--- src/rtl/pc_fetch_ctrl.sv ---
// Purpose: sequences PC updates and a single-outstanding IMEM fetch, with trap/redirect kill.
// Latency: returned word reaches decode in the rvalid cycle (0 cycles); PC advances on accept.
// Backpressure: i_stall parks the word in a one-entry hold buffer; no new request until it drains.
module pc_fetch_ctrl #(
  parameter logic [31:0] RESET_PC = 32'h0000_0000
) (
  input  logic        i_clk,
  input  logic        in_rst,
  input  logic [31:0] pc,
  output logic        pc_enable,
  output logic [31:0] nxt_pc,
  output logic        imem_req,
  output logic [31:0] imem_addr,
  input  logic        imem_gnt,
  input  logic        imem_rvalid,
  input  logic [31:0] imem_rdata,
  input  logic        i_stall,
  input  logic        redirect_valid,
  input  logic [31:0] redirect_pc,
  input  logic        trap_valid,
  input  logic [31:0] mtvec,
  output logic        if_valid,
  output logic [31:0] if_instr,
  output logic [31:0] if_pc
);

  typedef enum logic [1:0] {
    BOOT = 2'd0,
    REQ  = 2'd1,
    WAIT = 2'd2,
    HOLD = 2'd3
  } state_t;

  state_t      state, state_nxt;
  logic        kill, kill_nxt;
  logic [31:0] hold_instr, hold_instr_nxt;
  logic [31:0] hold_pc, hold_pc_nxt;

  logic        redir;
  logic [31:0] redir_tgt;
  logic [31:0] seq_pc;

  assign redir     = redirect_valid | trap_valid;
  assign redir_tgt = trap_valid ? {mtvec[31:2], 2'b00} : {redirect_pc[31:2], 2'b00};
  assign seq_pc    = pc + 32'd4;

  // State, kill flag and hold buffer registers; reset clears everything immediately.
  always_ff @(posedge i_clk or negedge in_rst) begin
    if (!in_rst) begin
      state      <= BOOT;
      kill       <= 1'b0;
      hold_instr <= 32'h0;
      hold_pc    <= 32'h0;
    end else begin
      state      <= state_nxt;
      kill       <= kill_nxt;
      hold_instr <= hold_instr_nxt;
      hold_pc    <= hold_pc_nxt;
    end
  end

  // Next-state and output decode; outputs held at 0 while reset is asserted.
  always_comb begin
    state_nxt      = state;
    kill_nxt       = kill;
    hold_instr_nxt = hold_instr;
    hold_pc_nxt    = hold_pc;
    pc_enable      = 1'b0;
    nxt_pc         = 32'h0;
    imem_req       = 1'b0;
    imem_addr      = 32'h0;
    if_valid       = 1'b0;
    if_instr       = 32'h0;
    if_pc          = 32'h0;

    if (in_rst) begin
      case (state)
        BOOT: begin
          pc_enable = 1'b1;
          nxt_pc    = RESET_PC;
          state_nxt = REQ;
        end
        REQ: begin
          imem_req  = 1'b1;
          imem_addr = pc;
          if (redir) begin
            pc_enable = 1'b1;
            nxt_pc    = redir_tgt;
            // A grant in the redirect cycle fetches the stale address: kill its data.
            if (imem_gnt) begin
              state_nxt = WAIT;
              kill_nxt  = 1'b1;
            end
          end else if (imem_gnt) begin
            state_nxt = WAIT;
          end
        end
        WAIT: begin
          if (redir) begin
            pc_enable = 1'b1;
            nxt_pc    = redir_tgt;
            if (imem_rvalid) begin
              kill_nxt  = 1'b0;
              state_nxt = REQ;
            end else begin
              kill_nxt  = 1'b1;
            end
          end else if (imem_rvalid) begin
            if (kill) begin
              kill_nxt  = 1'b0;
              state_nxt = REQ;
            end else begin
              if_valid = 1'b1;
              if_instr = imem_rdata;
              if_pc    = pc;
              if (i_stall) begin
                hold_instr_nxt = imem_rdata;
                hold_pc_nxt    = pc;
                state_nxt      = HOLD;
              end else begin
                pc_enable = 1'b1;
                nxt_pc    = seq_pc;
                state_nxt = REQ;
              end
            end
          end
        end
        HOLD: begin
          if (redir) begin
            pc_enable = 1'b1;
            nxt_pc    = redir_tgt;
            state_nxt = REQ;
          end else begin
            if_valid = 1'b1;
            if_instr = hold_instr;
            if_pc    = hold_pc;
            if (!i_stall) begin
              pc_enable = 1'b1;
              nxt_pc    = seq_pc;
              state_nxt = REQ;
            end
          end
        end
        default: state_nxt = BOOT;
      endcase
    end
  end

endmodule

--- config.mk ---
export PLATFORM = asap7
export DESIGN_NAME = pc_fetch_ctrl
export DESIGN_NICKNAME = d
export VERILOG_FILES = /design/src/rtl/pc_fetch_ctrl.sv
export SDC_FILE = /design/constraint.sdc
export NUM_CORES = 1
export LEC_CHECK = 0
export ABC_CLOCK_PERIOD_IN_PS = 760
export BUFFER_PORTS_ARGS = -buffer_cell BUFx2_ASAP7_75t_R
export CAP_MARGIN = 20
export CORE_AREA = 1 1 12.4 23.9
export CORNER = TC
export CTS_CLUSTER_SIZE = 20
export DETAILED_ROUTE_END_ITERATION = 16
export DIE_AREA = 0 0 13.4 24.9
export PLACE_DENSITY = 0.69
export SETUP_SLACK_MARGIN = 2.0
export SLEW_MARGIN = 20
export SYNTH_ARGS = -nofsm -noshare
export SYNTH_HDL_FRONTEND = slang
export SYNTH_SLANG_ARGS = --single-unit
--- constraint.sdc ---
# times in ps, capacitances in fF
create_clock -name i_clk -period 760 [get_ports i_clk]
set_input_delay 38 -clock i_clk [delete_from_list [all_inputs] [get_ports i_clk]]
set_output_delay 38 -clock i_clk [all_outputs]
set_load 0.5 [all_outputs]
* Yosys cells after proc, flatten, opt, wreduce, memory -nomap -nowiden
Index checks and enable logic that the tools add are counted.
** Cells by class
- Shifts and indexed selects :: 0
- Magnitude comparators :: 0
- Multiplexer cells :: 54
- Multipliers :: 0
- Eq/ne operators :: 8
- Reduce and logical (&&, ||, !) cells :: 5
- Divide/modulo/power cells :: 0
- Bitwise operators :: 3
- Add/sub/neg operators :: 1
** Operators by type and width (number)
- 32-bit two-way mux :: 20
- 32-bit one-hot mux with 2 select lines :: 2
- 32-bit one-hot mux with 4 select lines :: 1
- 32-bit by 3-bit adder with 32-bit output (second input constant) :: 1
- 1-bit two-way mux :: 19
- 2-bit two-way mux :: 8
- 2-bit one-hot mux with 4 select lines :: 1
- 2-bit inequality test (second input constant) :: 3
- 3-bit inequality test (second input constant) :: 2
- 6-bit AND reduction :: 1
- 5-bit AND reduction :: 1
- 2-bit == test (second input constant) :: 2
- 1-bit one-hot mux with 2 select lines :: 2
- 1-bit one-hot mux with 4 select lines :: 1
- 4-bit AND reduction :: 1
- 2-bit by 1-bit == test with 1-bit output (second input constant) :: 1
- 2-bit logical NOT :: 1
- 1-bit inverter :: 2
- 2-bit nonzero test :: 1
- 1-bit OR :: 1
** Word-level totals
- Output and inout bits :: 131
- Bits in latches :: 0
- Bits in registers :: 67
- Logic and storage cells :: 75
- Memory bits (writable) :: 0
- ROM bits :: 0
- Memories kept :: 0
- Bits of input ports :: 135

* Longest topological paths before layout
Gate-level depths: netlist (run 1).
- Depth in word-level cells :: 7
- Depth in mapped cells :: 9
- Depth with buffers taken out :: 6

* Worst setup path before layout (run 1)
Ideal clock, no wire load.
- Path type :: input -> output
- From :: in pc[2]
- To :: out nxt_pc[27]
- Data required time :: 722.0 ps
- Slack :: 448.6 ps
- Stages on the path :: 8
- Buffers on the path :: 2
- Arrival time :: 273.4 ps
- Cell sequence :: BUFx6f AND4x2 AND4x1 BUFx6f AND5x2 XOR2x1 AO221x1 OA211x2
** On the way
- Longest elaborated chain between the ends :: 7
- Elaborated cells on any way between the ends :: 8
- Classes of those cells :: add/sub (1); mux (7)
** Ends and longest elaborated chain
- start, declared :: RTL line 9 : input logic [31:0] pc,
- 32-bit by 3-bit adder with 32-bit output (*) :: RTL line 45 : assign seq_pc = pc + 32'd4;
- 32-bit two-way mux (*) :: RTL line 116, 137
- 32-bit two-way mux :: RTL line 109 : if (kill) begin
- 32-bit two-way mux :: RTL line 108 : end else if (imem_rvalid) begin
- 32-bit two-way mux :: RTL line 99 : if (redir) begin
- 32-bit one-hot mux with 4 select lines (*) :: RTL line 77 : case (state)
- 32-bit two-way mux (*) :: RTL line 76 : if (in_rst) begin
- end, declared :: RTL line 11 : output logic [31:0] nxt_pc,
Every way passes the cells marked *; elsewhere a longest branch is shown, timed or not.

* Worst setup path in the final report (run 1)
- From :: reg state[1]
- To :: out if_instr[9]
** On the way
- Longest elaborated chain between the ends :: 3
- Elaborated cells on any way between the ends :: 4
- Classes of those cells :: eq/ne (2); mux (2)
** Ends and longest elaborated chain
- start, declared :: RTL line 34 : state_t state, state_nxt;
- start signal, assigned :: RTL line 55 : state <= state_nxt;
- 2-bit == test :: RTL line 77
- 32-bit one-hot mux with 2 select lines (*) :: RTL line 77
- 32-bit two-way mux (*) :: RTL line 76
- end, declared :: RTL line 23 : output logic [31:0] if_instr,
Marked as above.

==> results of run 1 <==
-- metal layers --
metal / vias up / track usage / routed length [µm]
M4: 71 / 0.05349 / 419
M3: 653 / 0.1658 / 1118
M7: - / 0 / 0
M5: 0 / 0.01824 / 58
M6: 0 / 0 / 0
M2: 4058 / 0.1979 / 880
M1: 2921 / - / -
-- path summary, 6_finish.rpt --
| kind | cells after the start | start | end | slack (ps) |
|---|---|---|---|---|
| max in group asynchronous | 2 | in_rst | hold_instr[4] | 619 |
| setup / recovery | 7 | state[1] | if_instr[9] | 212 |
| min in group i_clk | 2 | imem_rdata[27] | hold_instr[27] | 5 |
| hold / removal | 1 | in_rst | hold_pc[11] | 5 |
| hold reg to reg | 1 | state[0] | kill | 71 |
| setup reg to reg | 7 | state[1] | hold_instr[4] | 243 |
-- registers in the layout, summed over array words and instances (netlist names) --
register	count
hold_pc	32
state	2
hold_instr	32
kill	1
-- Yosys cell counts, types with 2 or more instances --
| master | n |
|---|---|
| AND3x1 | 23 |
| XOR2x1 | 8 |
| BUFx4f | 5 |
| AO21x1 | 92 |
| AND5x1 | 3 |
| AO22x1 | 4 |
| BUFx2 | 52 |
| XOR2x2 | 15 |
| OA211x2 | 10 |
| NAND2x1 | 8 |
| NOR2x1 | 64 |
| AND4x1 | 13 |
| INVx1 | 71 |
| XNOR2x2 | 4 |
| AO32x1 | 80 |
| AO221x1 | 6 |
| OA21x2 | 12 |
| AND4x2 | 5 |
| AND2x2 | 140 |
| DFFASRHQNx1 | 67 |
| BUFx6f | 2 |
| BUFx3 | 10 |
-- cells by family (layout without fill, tap and decap cells) --
family / after synthesis / count (layout)
other cells: 1 / 67
buf+inv: 141 / 354
compound gates: 208 / 208
flops: 67 / 67
xor+xnor: 28 / 28
simple gates: 262 / 262
-- layout make-up --
| cell class | instances | area share |
|---|---|---|
| clock buffer | 10 | 0.01641 |
| clock inverter | 5 | 0.004170 |
| inverter | 72 | 0.02932 |
| multi-input combinational | 498 | 0.4613 |
| sequential | 67 | 0.2343 |
| tap | 168 | 0.04520 |
| tie | 67 | 0.02704 |
| timing repair buffer | 267 | 0.1823 |
-- per-stage QoR --
stage | hold WS, ps | instances | worst slack [ps]
2_1_floorplan | 16.84 | 773 | 448.6
3_3_place_gp | 63.57 | 1139 | 226.4
3_5_place_dp | 64.05 | 1139 | 226.5
4_1_cts | 3.530 | 1154 | 220.5
5_1_grt | 1.973 | 1154 | 194.8
6_report | 4.660 | 1154 | 212.1
-- worst max-delay path, cell delays in order (launching register included) --
cell	delay (ps)
DFFASRHQNx1	87
INVx2	30
AND2x2	107
AND4x1	52
BUFx3	69
AO32x1	48
AND2x2	21
BUFx2	18
-- power groups by stage --
stage	registers, mW	clock network, mW	logic, mW
2_1_floorplan	0.158	0	0.161
3_3_place_gp	0.162	0	0.212
3_5_place_dp	0.162	0	0.214
4_1_cts	0.160	0.0948	0.214
5_1_grt	0.162	0.0978	0.226
6_report	0.160	0.0929	0.214
==> metrics.md, run 1 <==
| Metric | Value |
|---|---|
| Status | finished clean |
| # diodes | 0 |
| Die Width | around 13 µm |
| DP Area | between 100 and 150 µm² |
| CP required | about 720 ps |
| Multi-input gate area | 49.99 µm² |
| Clock-pin slew on the worst setup and hold paths | 17 ps |
| Primary FF master, synth | DFFASRHQNx1 |
| Most frequent cells in the layout | BUFx2, AND2x2, AO21x1, AO32x1, INVx1 |
| DRC viols | 0 |
| RePlAce Congestion | approximately 0.57 |
| Simple-gate share of the synthesized area | 0.2816 |
| Sw Ratio | 0.3501 |
| Pleak | roughly 94 nW |
| Relative slew slack | 0.2924 |
| Initial Utilization | 0.3272 |
| MaxCap Viol Count | 0 |
| Post-DP HPWL | 1.796 mm |
| Dominant cells by area after synthesis | DFFASRHQNx1, AND2x2, AO32x1, AO21x1, NOR2x1 |
| DR WL/cell | roughly 2.1 µm |
| Setup-failing EPs final | 0 |
| Post-synthesis sequential area ratio | 0.3019 |
| Root buf cell | BUFx8 |
| Tot Pwr | between 0.4 and 0.5 mW |
| Post-Syn Area | about 84 µm² |
| Sequential cell area | 25.40 µm² |
| CTS tree | done |
| 1st-pass router iterations | 4 |
| Top cell type by total area after synthesis | DFFASRHQNx1 |
| Worst Path Max Fanout | between 60 and 70 |
| Number of global-route vias before repair | ~7100 |
| Final TNS setup | 0 ps |
| Port Buffers | ~260 |
| Layout Nets | 1117 |
| Post-synthesis adder-cell area fraction | 0 |
| Worst min-delay path category | in -> async |
| Commonest non-fill, non-tap cell in the layout | BUFx2 |
| Max-slew violation count | 0 |
| Antenna Nets Post-Route | 0 |
| Setup crit end kind | output port |
| Synth Register Bits | 67 |
| Area Growth Syn to Fin | 28.82% |
| Pint | a little over 0.3 mW |
| CP arrival | between 500 and 600 ps |
| DRT Wirelength | approximately 2.5 mm |
| Core box area | between 200 and 300 µm² |
| RSZ-0062 raised after global routing | false |
| Hold_buf cts | 0 |
| PD cells | roughly 4300 mW/mm² |
| Largest family of logic cells by synthesized area | simple AND/OR/NAND/NOR gates |
| YS warnings | 1 |
| Yosys top cell area share | 0.3019 |
| Final period utilization | 0.7209 |
| Total grt overflow | 0 |
| Filler cells | about 1300 |
| Vias per cell | around 6.7 |
| Compound-Gate Fraction of Synth Area | 0.2577 |
| Die height | about 25 µm |
| CTS Buffer Depth | 2 |
| All-Layer GR Usage | 0.08849 |
| Clock share of power | 0.199 |
| Post-route cell area | about 110 µm² |
| Critical path launch point type | flop |
| XOR/XNOR Fraction of Synth Area | 0.05493 |
| Largest net degree at the start of global routing | between 90 and 100 |
| First-pass GRT wire length | between 3 and 4 mm |
| Post-Syn Area per Cell | approximately 0.12 µm² |
| Share of layout cells above drive strength 1 | 0.4817 |
| Post_cts resized | 0 |
| Clock sinks | 67 |
| Distinct cells, synth | 35 |
| Part of the power in combinational logic | 0.458 |
| Die area | about 330 µm² |
| H-tree levels | 3 |
| Sequential power share | 0.343 |
| Post-synth ARST share | 1.000 |
| Skew-Pair Late Insertion Delay | around 54 ps |
| Final hold viol count | 0 |
| Drt initial violations | ~240 |
| Setup Buffers After CTS | 0 |
| VDD IR max | between 1.5 and 2 mV |
| Rows | 84 |
| Total number of vias | between 7000 and 8000 |
| Crit path kind | reg -> out |
| Period minus WS final | around 550 ps |
| Maximum clock frequency | 1825 MHz |
| Worst-margin pin slew | around 230 ps |
| # IOs | 266 |
| Net Sw Power | 0.1635 mW |
| Final Util | 0.4214 |
| Mapped Cells | just over 700 |
| CTS buffer count | 9 |
| Skew final | around 3.1 ps |
(Power assumes the default switching activity.)
==> inputs of run 2 (changes only) <==
- ABC_AREA: unset -> 1
- ABC_CLOCK_PERIOD_IN_PS: 760 -> 495
- CORE_AREA: 1 1 12.4 23.9 -> 1 1 13.3 25.6
- DIE_AREA: 0 0 13.4 24.9 -> 0 0 14.3 26.6
- PLACE_DENSITY: 0.69 -> 0.7
- clock period: 760 -> 495 ps (I/O delays scaled with it)
==> run 2 against run 1 <==
Net effect:
- combinational power rose by 58%
- sequential share of layout area fell by 2.6 points
- via count rose by 17%
- synthesized cell count rose by 24%
- clock power rose by 59%
- register-to-register slack got worse by 130 ps
- core utilization fell by 1.3 points
- critical endpoint is now nxt_pc[9]
- largest cell class unchanged
- highest routed layer unchanged
==> metrics.md, run 2 <==
| Metric | Value |
|---|---|
| Filler cells | around 1600 |
| Clock sinks | 67 |
| Setup crit start | kill |
| Net Sw Power | between 0.2 and 0.3 mW |
| Multi-input gate area | about 60 µm² |
| Synth top cells by count | AND2x2, INVx1, AO21x1 |
| Synth Register Bits | 67 |
| Reg-to-reg critical path endpoint | hold_instr[27] |
| Sequential cell area | 25.40 µm² |
| Skew final | between 3 and 4 ps |
| Crit path kind | reg -> out |
| Distinct cells, synth | 32 |
| Total number of vias | approximately 9000 |
| Rows | 90 |
| Skew-Pair Late Insertion Delay | 55 ps |
| Max-slew violation count | 0 |
| Part of the power in combinational logic | 0.481 |
| Largest net degree at the start of global routing | 67 |
| Maximum clock frequency | roughly 2200 MHz |
| Drt initial violations | between 200 and 300 |
| Mapped Cells | around 900 |
| Core box area | 297.9 µm² |
| First-pass GRT wire length | roughly 4.5 mm |
| Worst Path Max Fanout | 28 |
| Post-DP HPWL | 2.287 mm |
| R2r setup slk | between 100 and 150 ps |
| DRT Wirelength | just under 3 mm |
| Worst min-delay path category | in -> reg |
| Sequential power share | 0.309 |
| Post-Syn Area | 97.19 µm² |
| H-tree levels | 3 |
| CTS buffer count | 9 |
| Clock-pin slew on the worst setup and hold paths | about 17 ps |
| MaxCap Viol Count | 0 |
| RSZ-0062 raised after global routing | false |
| Yosys top cell area share | 0.2613 |
| Pint | 0.4295 mW |
| Status | finished clean |
| Worst reg-to-reg path cell count | 7 |
| # IOs | roughly 270 |
| Relative slew slack | 0.3909 |
| Top flop regs | hold_instr (32), hold_pc (32), state (2) |
| CTS tree | done |
| Post-Syn Area per Cell | 0.1112 µm² |
| PD cells | 5786 mW/mm² |
| Vias per cell | 6.714 |
| Critical path launch point type | flop |
| Share of layout cells above drive strength 1 | 0.3895 |
| RePlAce Congestion | approximately 0.58 |
| Worst-margin pin slew | roughly 200 ps |
| Layout Nets | ~1300 |
| Setup-failing EPs final | 0 |
| Post_cts resized | 0 |
| Setup Buffers After CTS | 0 |
| Commonest non-fill, non-tap cell in the layout | BUFx2 |
| Crit path capture | nxt_pc[9] |
| Sw Ratio | 0.3903 |
| Post-synth ARST share | 1.000 |
| Worst path max stage delay | 72 ps |
| Root buf cell | BUFx8 |
| Post-synthesis sequential area ratio | 0.2613 |
| Total grt overflow | 0 |
| Sequence of cells on the critical path | AND2x2, NOR2x1, NOR2x2, NAND2x2, INVx1, NAND2x1, AO21x1, AOI21x1, BUFx2 |
| Final hold viol count | 0 |
| Final period utilization | 0.9241 |
| YS warnings | 1 |
| CP required | 470 ps |
| Primary FF master, synth | DFFASRHQNx1 |
| Dominant cells by area after synthesis | DFFASRHQNx1, AND2x2, AO21x1, NAND2x1, AO32x1 |
| Port Buffers | around 260 |
| Clock share of power | 0.210 |
| VDD IR max | approximately 1.9 mV |
| Top-count cell post-synth | AND2x2 |
| Period minus WS final | 457.4 ps |
| Area Growth Syn to Fin | 25.29% |
| RR Startpoint | state[1] |
| Most frequent cells in the layout | BUFx2, AND2x2, INVx1, AO21x1, NAND2x1 |
| Hold_ws | 4.876 ps |
| Number of global-route vias before repair | between 8000 and 9000 |
| Pleak | slightly above 100 nW |
| DR WL/cell | between 2 and 2.5 µm |
| Top cell type by total area after synthesis | DFFASRHQNx1 |
| All-Layer GR Usage | 0.09439 |
| 1st-pass router iterations | 4 |
| Die Width | around 14 µm |
| Die area | between 300 and 400 µm² |
| Hold_buf cts | 2 |
| Crit-path slowest cell | DFFASRHQNx1 |
| Setup crit end kind | output port |
| CTS Buffer Depth | 2 |
| DRC viols | 0 |
| Die height | between 20 and 30 µm |
| Antenna Nets Post-Route | 0 |
| CP arrival | 433 ps |
| Final TNS setup | 0 ps |
| # diodes | 0 |
| Initial Utilization | 0.3263 |
==> run 2: changes by cell type in the layout (fill, tap and decap cells not counted), sizes merged, moves of 15 or more <==
cell,previous run,this run
AND4,18,45
NAND2,8,99
BUF,277,292
AOI21,1,48
INV,77,119
AND3,24,7
AO21,92,109
AO32,81,64
XOR2,23,0
==> run 2: per-stage QoR <==
step                      setup slack (ps)  utilization  total power [mW]  std cells  instance area (µm²)
after global routing                 19.67       0.4088            0.7340       1338                121.8
after floorplan                      228.4            -            0.4755        940                100.1
after CTS                            42.54       0.4078            0.7063       1336                121.5
after global placement               109.0       0.3997            0.5525       1320                119.0
final                                37.59       0.4088            0.7046       1338                121.8
after detailed placement             105.7       0.3997            0.5554       1320                119.0
==> run 2: worst min-delay path by stage <==
| stage | cells after the start | from | slack, ps | to |
|---|---|---|---|---|
| detailed placement | 1 | in_rst | 42 | hold_instr[27] |
| global placement | 1 | in_rst | 42 | hold_instr[27] |
| floorplan | 0 | in_rst | 4 | hold_instr[0] |
| global route | 3 | imem_rdata[10] | 2 | hold_instr[10] |
| CTS | 3 | imem_rdata[22] | 2 | hold_instr[22] |
| finish | 3 | imem_rdata[22] | 5 | hold_instr[22] |
==> run 2: kinds of logic after synthesis <==
| kind of cell | Yosys count | share of synthesized area |
|---|---|---|
| and+or+nand+nor | 372 | 0.3581 |
| DFF | 67 | 0.2613 |
| other | 1 | 0.0004500 |
| AOI/OAI and AO/OA | 241 | 0.2589 |
| buffers and inverters | 193 | 0.1212 |
==> run 2: layer usage <==
| layer | vias up | track usage | wire length [µm] |
|---|---|---|---|
| M7 | - | 0 | 0 |
| M3 | 614 | 0.2122 | 1572 |
| M4 | 111 | 0.03345 | 297 |
| M1 | 3423 | - | - |
| M2 | 4835 | 0.1820 | 993 |
| M6 | 0 | 0 | 0 |
| M5 | 0 | 0.02814 | 122 |
==> run 2: power groups by stage <==
| stage | clock network [mW] | logic, mW | registers (mW) |
|---|---|---|---|
| 4_1_cts | 0.152 | 0.336 | 0.218 |
| 5_1_grt | 0.158 | 0.356 | 0.220 |
| 6_report | 0.148 | 0.339 | 0.218 |
| 2_1_floorplan | 0 | 0.259 | 0.217 |
| 3_5_place_dp | 0 | 0.334 | 0.221 |
| 3_3_place_gp | 0 | 0.332 | 0.221 |
==> run 2: cell type report <==
class	count	area share
clock buffers	13	0.01808
clock inverters	1	0.0007184
inverters	118	0.04286
multi-input cells	613	0.4925
flip-flops and latches	67	0.2086
well taps	180	0.04310
tie cells	67	0.02407
repair buffers	279	0.1701
==> run 2: worst max-delay path: cells and delay by family, from the launching register on <==
kind | cells | cell delay [ps]
flops | 1 | 71
compound gates | 2 | 33
simple gates | 5 | 193
buf+inv | 2 | 65
==> inputs of run 3 (changes only) <==
- CORE_AREA: 1 1 13.3 25.6 -> 1 1 15.1 29.2
- DIE_AREA: 0 0 14.3 26.6 -> 0 0 16.1 30.2
- PLACE_DENSITY: 0.7 -> 0.59
==> run 3 against run 2 <==
Net effect:
- non-clock buffer count is 2 lower
- sequential cell count stayed put
- clock power is 5% lower
- highest routed layer unchanged
- largest cell class unchanged
- largest power group unchanged
- worst hold slack better by 0.10 ps
- clock-buffer cell count is 3 lower
- critical endpoint is now if_instr[6]
==> metrics.md, run 3 (synthesis results as in run 2) <==
| Metric | Value |
|---|---|
| Buf/Inv on CP | 2 |
| Share of layout cells above drive strength 1 | 0.3889 |
| RSZ-0062 raised after global routing | false |
| Die area | approximately 490 µm² |
| Final WS setup | between 80 and 90 ps |
| Total number of vias | 8792 |
| M3 wire length | approximately 1.3 mm |
| Core box area | slightly below 400 µm² |
| Worst-margin pin slew | approximately 200 ps |
| Family with the most delay on the worst path | simple AND/OR/NAND/NOR gates |
| Final hold viol count | 0 |
| Die height | a little over 30 µm |
| Area Growth Syn to Fin | 26.36% |
| Status | finished clean |
| CTS tree | done |
| Most frequent cells in the layout | BUFx2, AND2x2, INVx1, AO21x1, NAND2x1 |
| Initial Utilization | 0.2465 |
| 1st-pass router iterations | 4 |
| Pre-CTS setup slack | ~150 ps |
| PD cells | 5647 mW/mm² |
| Worst min-delay path category | in -> reg |
| Number of global-route vias before repair | between 7000 and 8000 |
| All-Layer GR Usage | 0.07242 |
| Final TNS setup | 0 ps |
| Maximum clock frequency | between 2000 and 2500 MHz |
| Total grt overflow | 0 |
| Largest net degree at the start of global routing | around 160 |
| Clock sinks | 67 |
| Crit path kind | reg -> out |
| DP Cell Count | approximately 1300 |
| Setup Buffers After CTS | 0 |
| Root buf cell | BUFx8 |
| CTS buffer count | 9 |
| Period minus WS final | between 400 and 500 ps |
| Post_cts resized | 0 |
| Vias per cell | around 6.4 |
| M4 WL | ~430 µm |
| Filler cells | just under 2000 |
| RR Startpoint | state[1] |
| Pleak | between 100 and 150 nW |
| Relative slew slack | 0.3647 |
| CTS Buffer Depth | 2 |
| Setup crit start | state[1] |
| Antenna Nets Post-Route | 0 |
| Crit-path slowest cell | DFFASRHQNx1 |
| First-pass GRT wire length | between 4 and 5 mm |
| MaxCap Viol Count | 0 |
| Skew-Pair Late Insertion Delay | roughly 54 ps |
| # IOs | approximately 270 |
| Top flop regs | hold_instr (32), hold_pc (32), state (2) |
| Commonest non-fill, non-tap cell in the layout | BUFx2 |
| Setup crit end kind | output port |
| H-tree levels | 3 |
| Drt initial violations | 207 |
| Tot Pwr | ~0.69 mW |
| Critical path launch point type | flop |
| Port Buffers | 261 |
| M2 wire length | ~1.3 mm |
| Sequence of cells on the critical path | NOR2x2, AND2x4, BUFx3, AO32x1, AND2x2, BUFx2 |
| Clock-pin slew on the worst setup and hold paths | roughly 17 ps |
| Hold_ws | 4.980 ps |
| Skew final | between 2 and 3 ps |
| Hold_buf cts | 2 |
| DR WL/cell | 2.188 µm |
| Rows | roughly 100 |
| Final period utilization | 0.8303 |
| Setup-failing EPs final | 0 |
| DRT Wirelength | ~3 mm |
| Max-slew violation count | 0 |
| Fin cells | 1365 |
| # diodes | 0 |
| Post-DP HPWL | about 2.2 mm |
| CP arrival | approximately 390 ps |
| VDD IR max | roughly 1.8 mV |
| Die Width | 16.10 µm |
| RePlAce Congestion | 0.5634 |
| Worst path max stage delay | 89 ps |
| HP Start | imem_rdata[4] |
| Layout Nets | between 1000 and 1500 |
| CP required | about 470 ps |
| DRC viols | 0 |
| Worst Path Max Fanout | between 40 and 50 |
[run 3: changes by cell type in the layout (fill, tap and decap cells not counted), sizes merged]
cell  before  now
BUF      292  287
INV      119  123
[run 3: worst min-delay path, stage by stage]
cell and delay, ps:
BUFx2 16, AND4x1 16, AO21x1 17
[run 3: area by class of cell]
type,count,area (µm²),share of cell area
timing repair buffer,277,21.01,0.1711
clock buffer,10,1.750,0.01425
sequential,67,25.40,0.2068
clock inverter,5,0.4666,0.003799
tap,208,6.065,0.04939
inverter,118,5.220,0.04250
tie,67,2.931,0.02386
multi-input combinational,613,59.97,0.4883
[run 3: layer usage]
metal / GRT usage / part of all wire / vias up
M7: 0 / 0 / -
M6: 0 / 0 / 0
M5: 0.01070 / 0.013 / 0
M4: 0.04050 / 0.14 / 50
M3: 0.1265 / 0.42 / 588
M2: 0.1788 / 0.42 / 4734
M1: - / - / 3420
[run 3: through the flow]
step           utilization  instance area (µm²)
5_1_grt             0.3115                122.8
6_report            0.3115                122.8
4_1_cts             0.3104                122.4
3_3_place_gp        0.3044                120.0
2_1_floorplan            -                100.1
3_5_place_dp        0.3044                120.0
[run 3: power by group]
part	internal (mW)	leakage (nW)	switching [mW]
Clock	0.0739	2.95	0.0667
Sequential	0.198	9.98	0.0205
Combinational	0.145	88.2	0.190
Total	0.417	101	0.277
[run 3: path summary, 6_finish.rpt]
check,end,slack [ps],depth (start not counted)
setup / recovery,if_instr[6],84,6
setup reg to reg,hold_pc[8],147,7
hold reg to reg,hold_pc[28],69,2
max in group asynchronous,hold_instr[7],330,4
min in group asynchronous,hold_instr[11],24,3
hold / removal,hold_instr[4],5,3
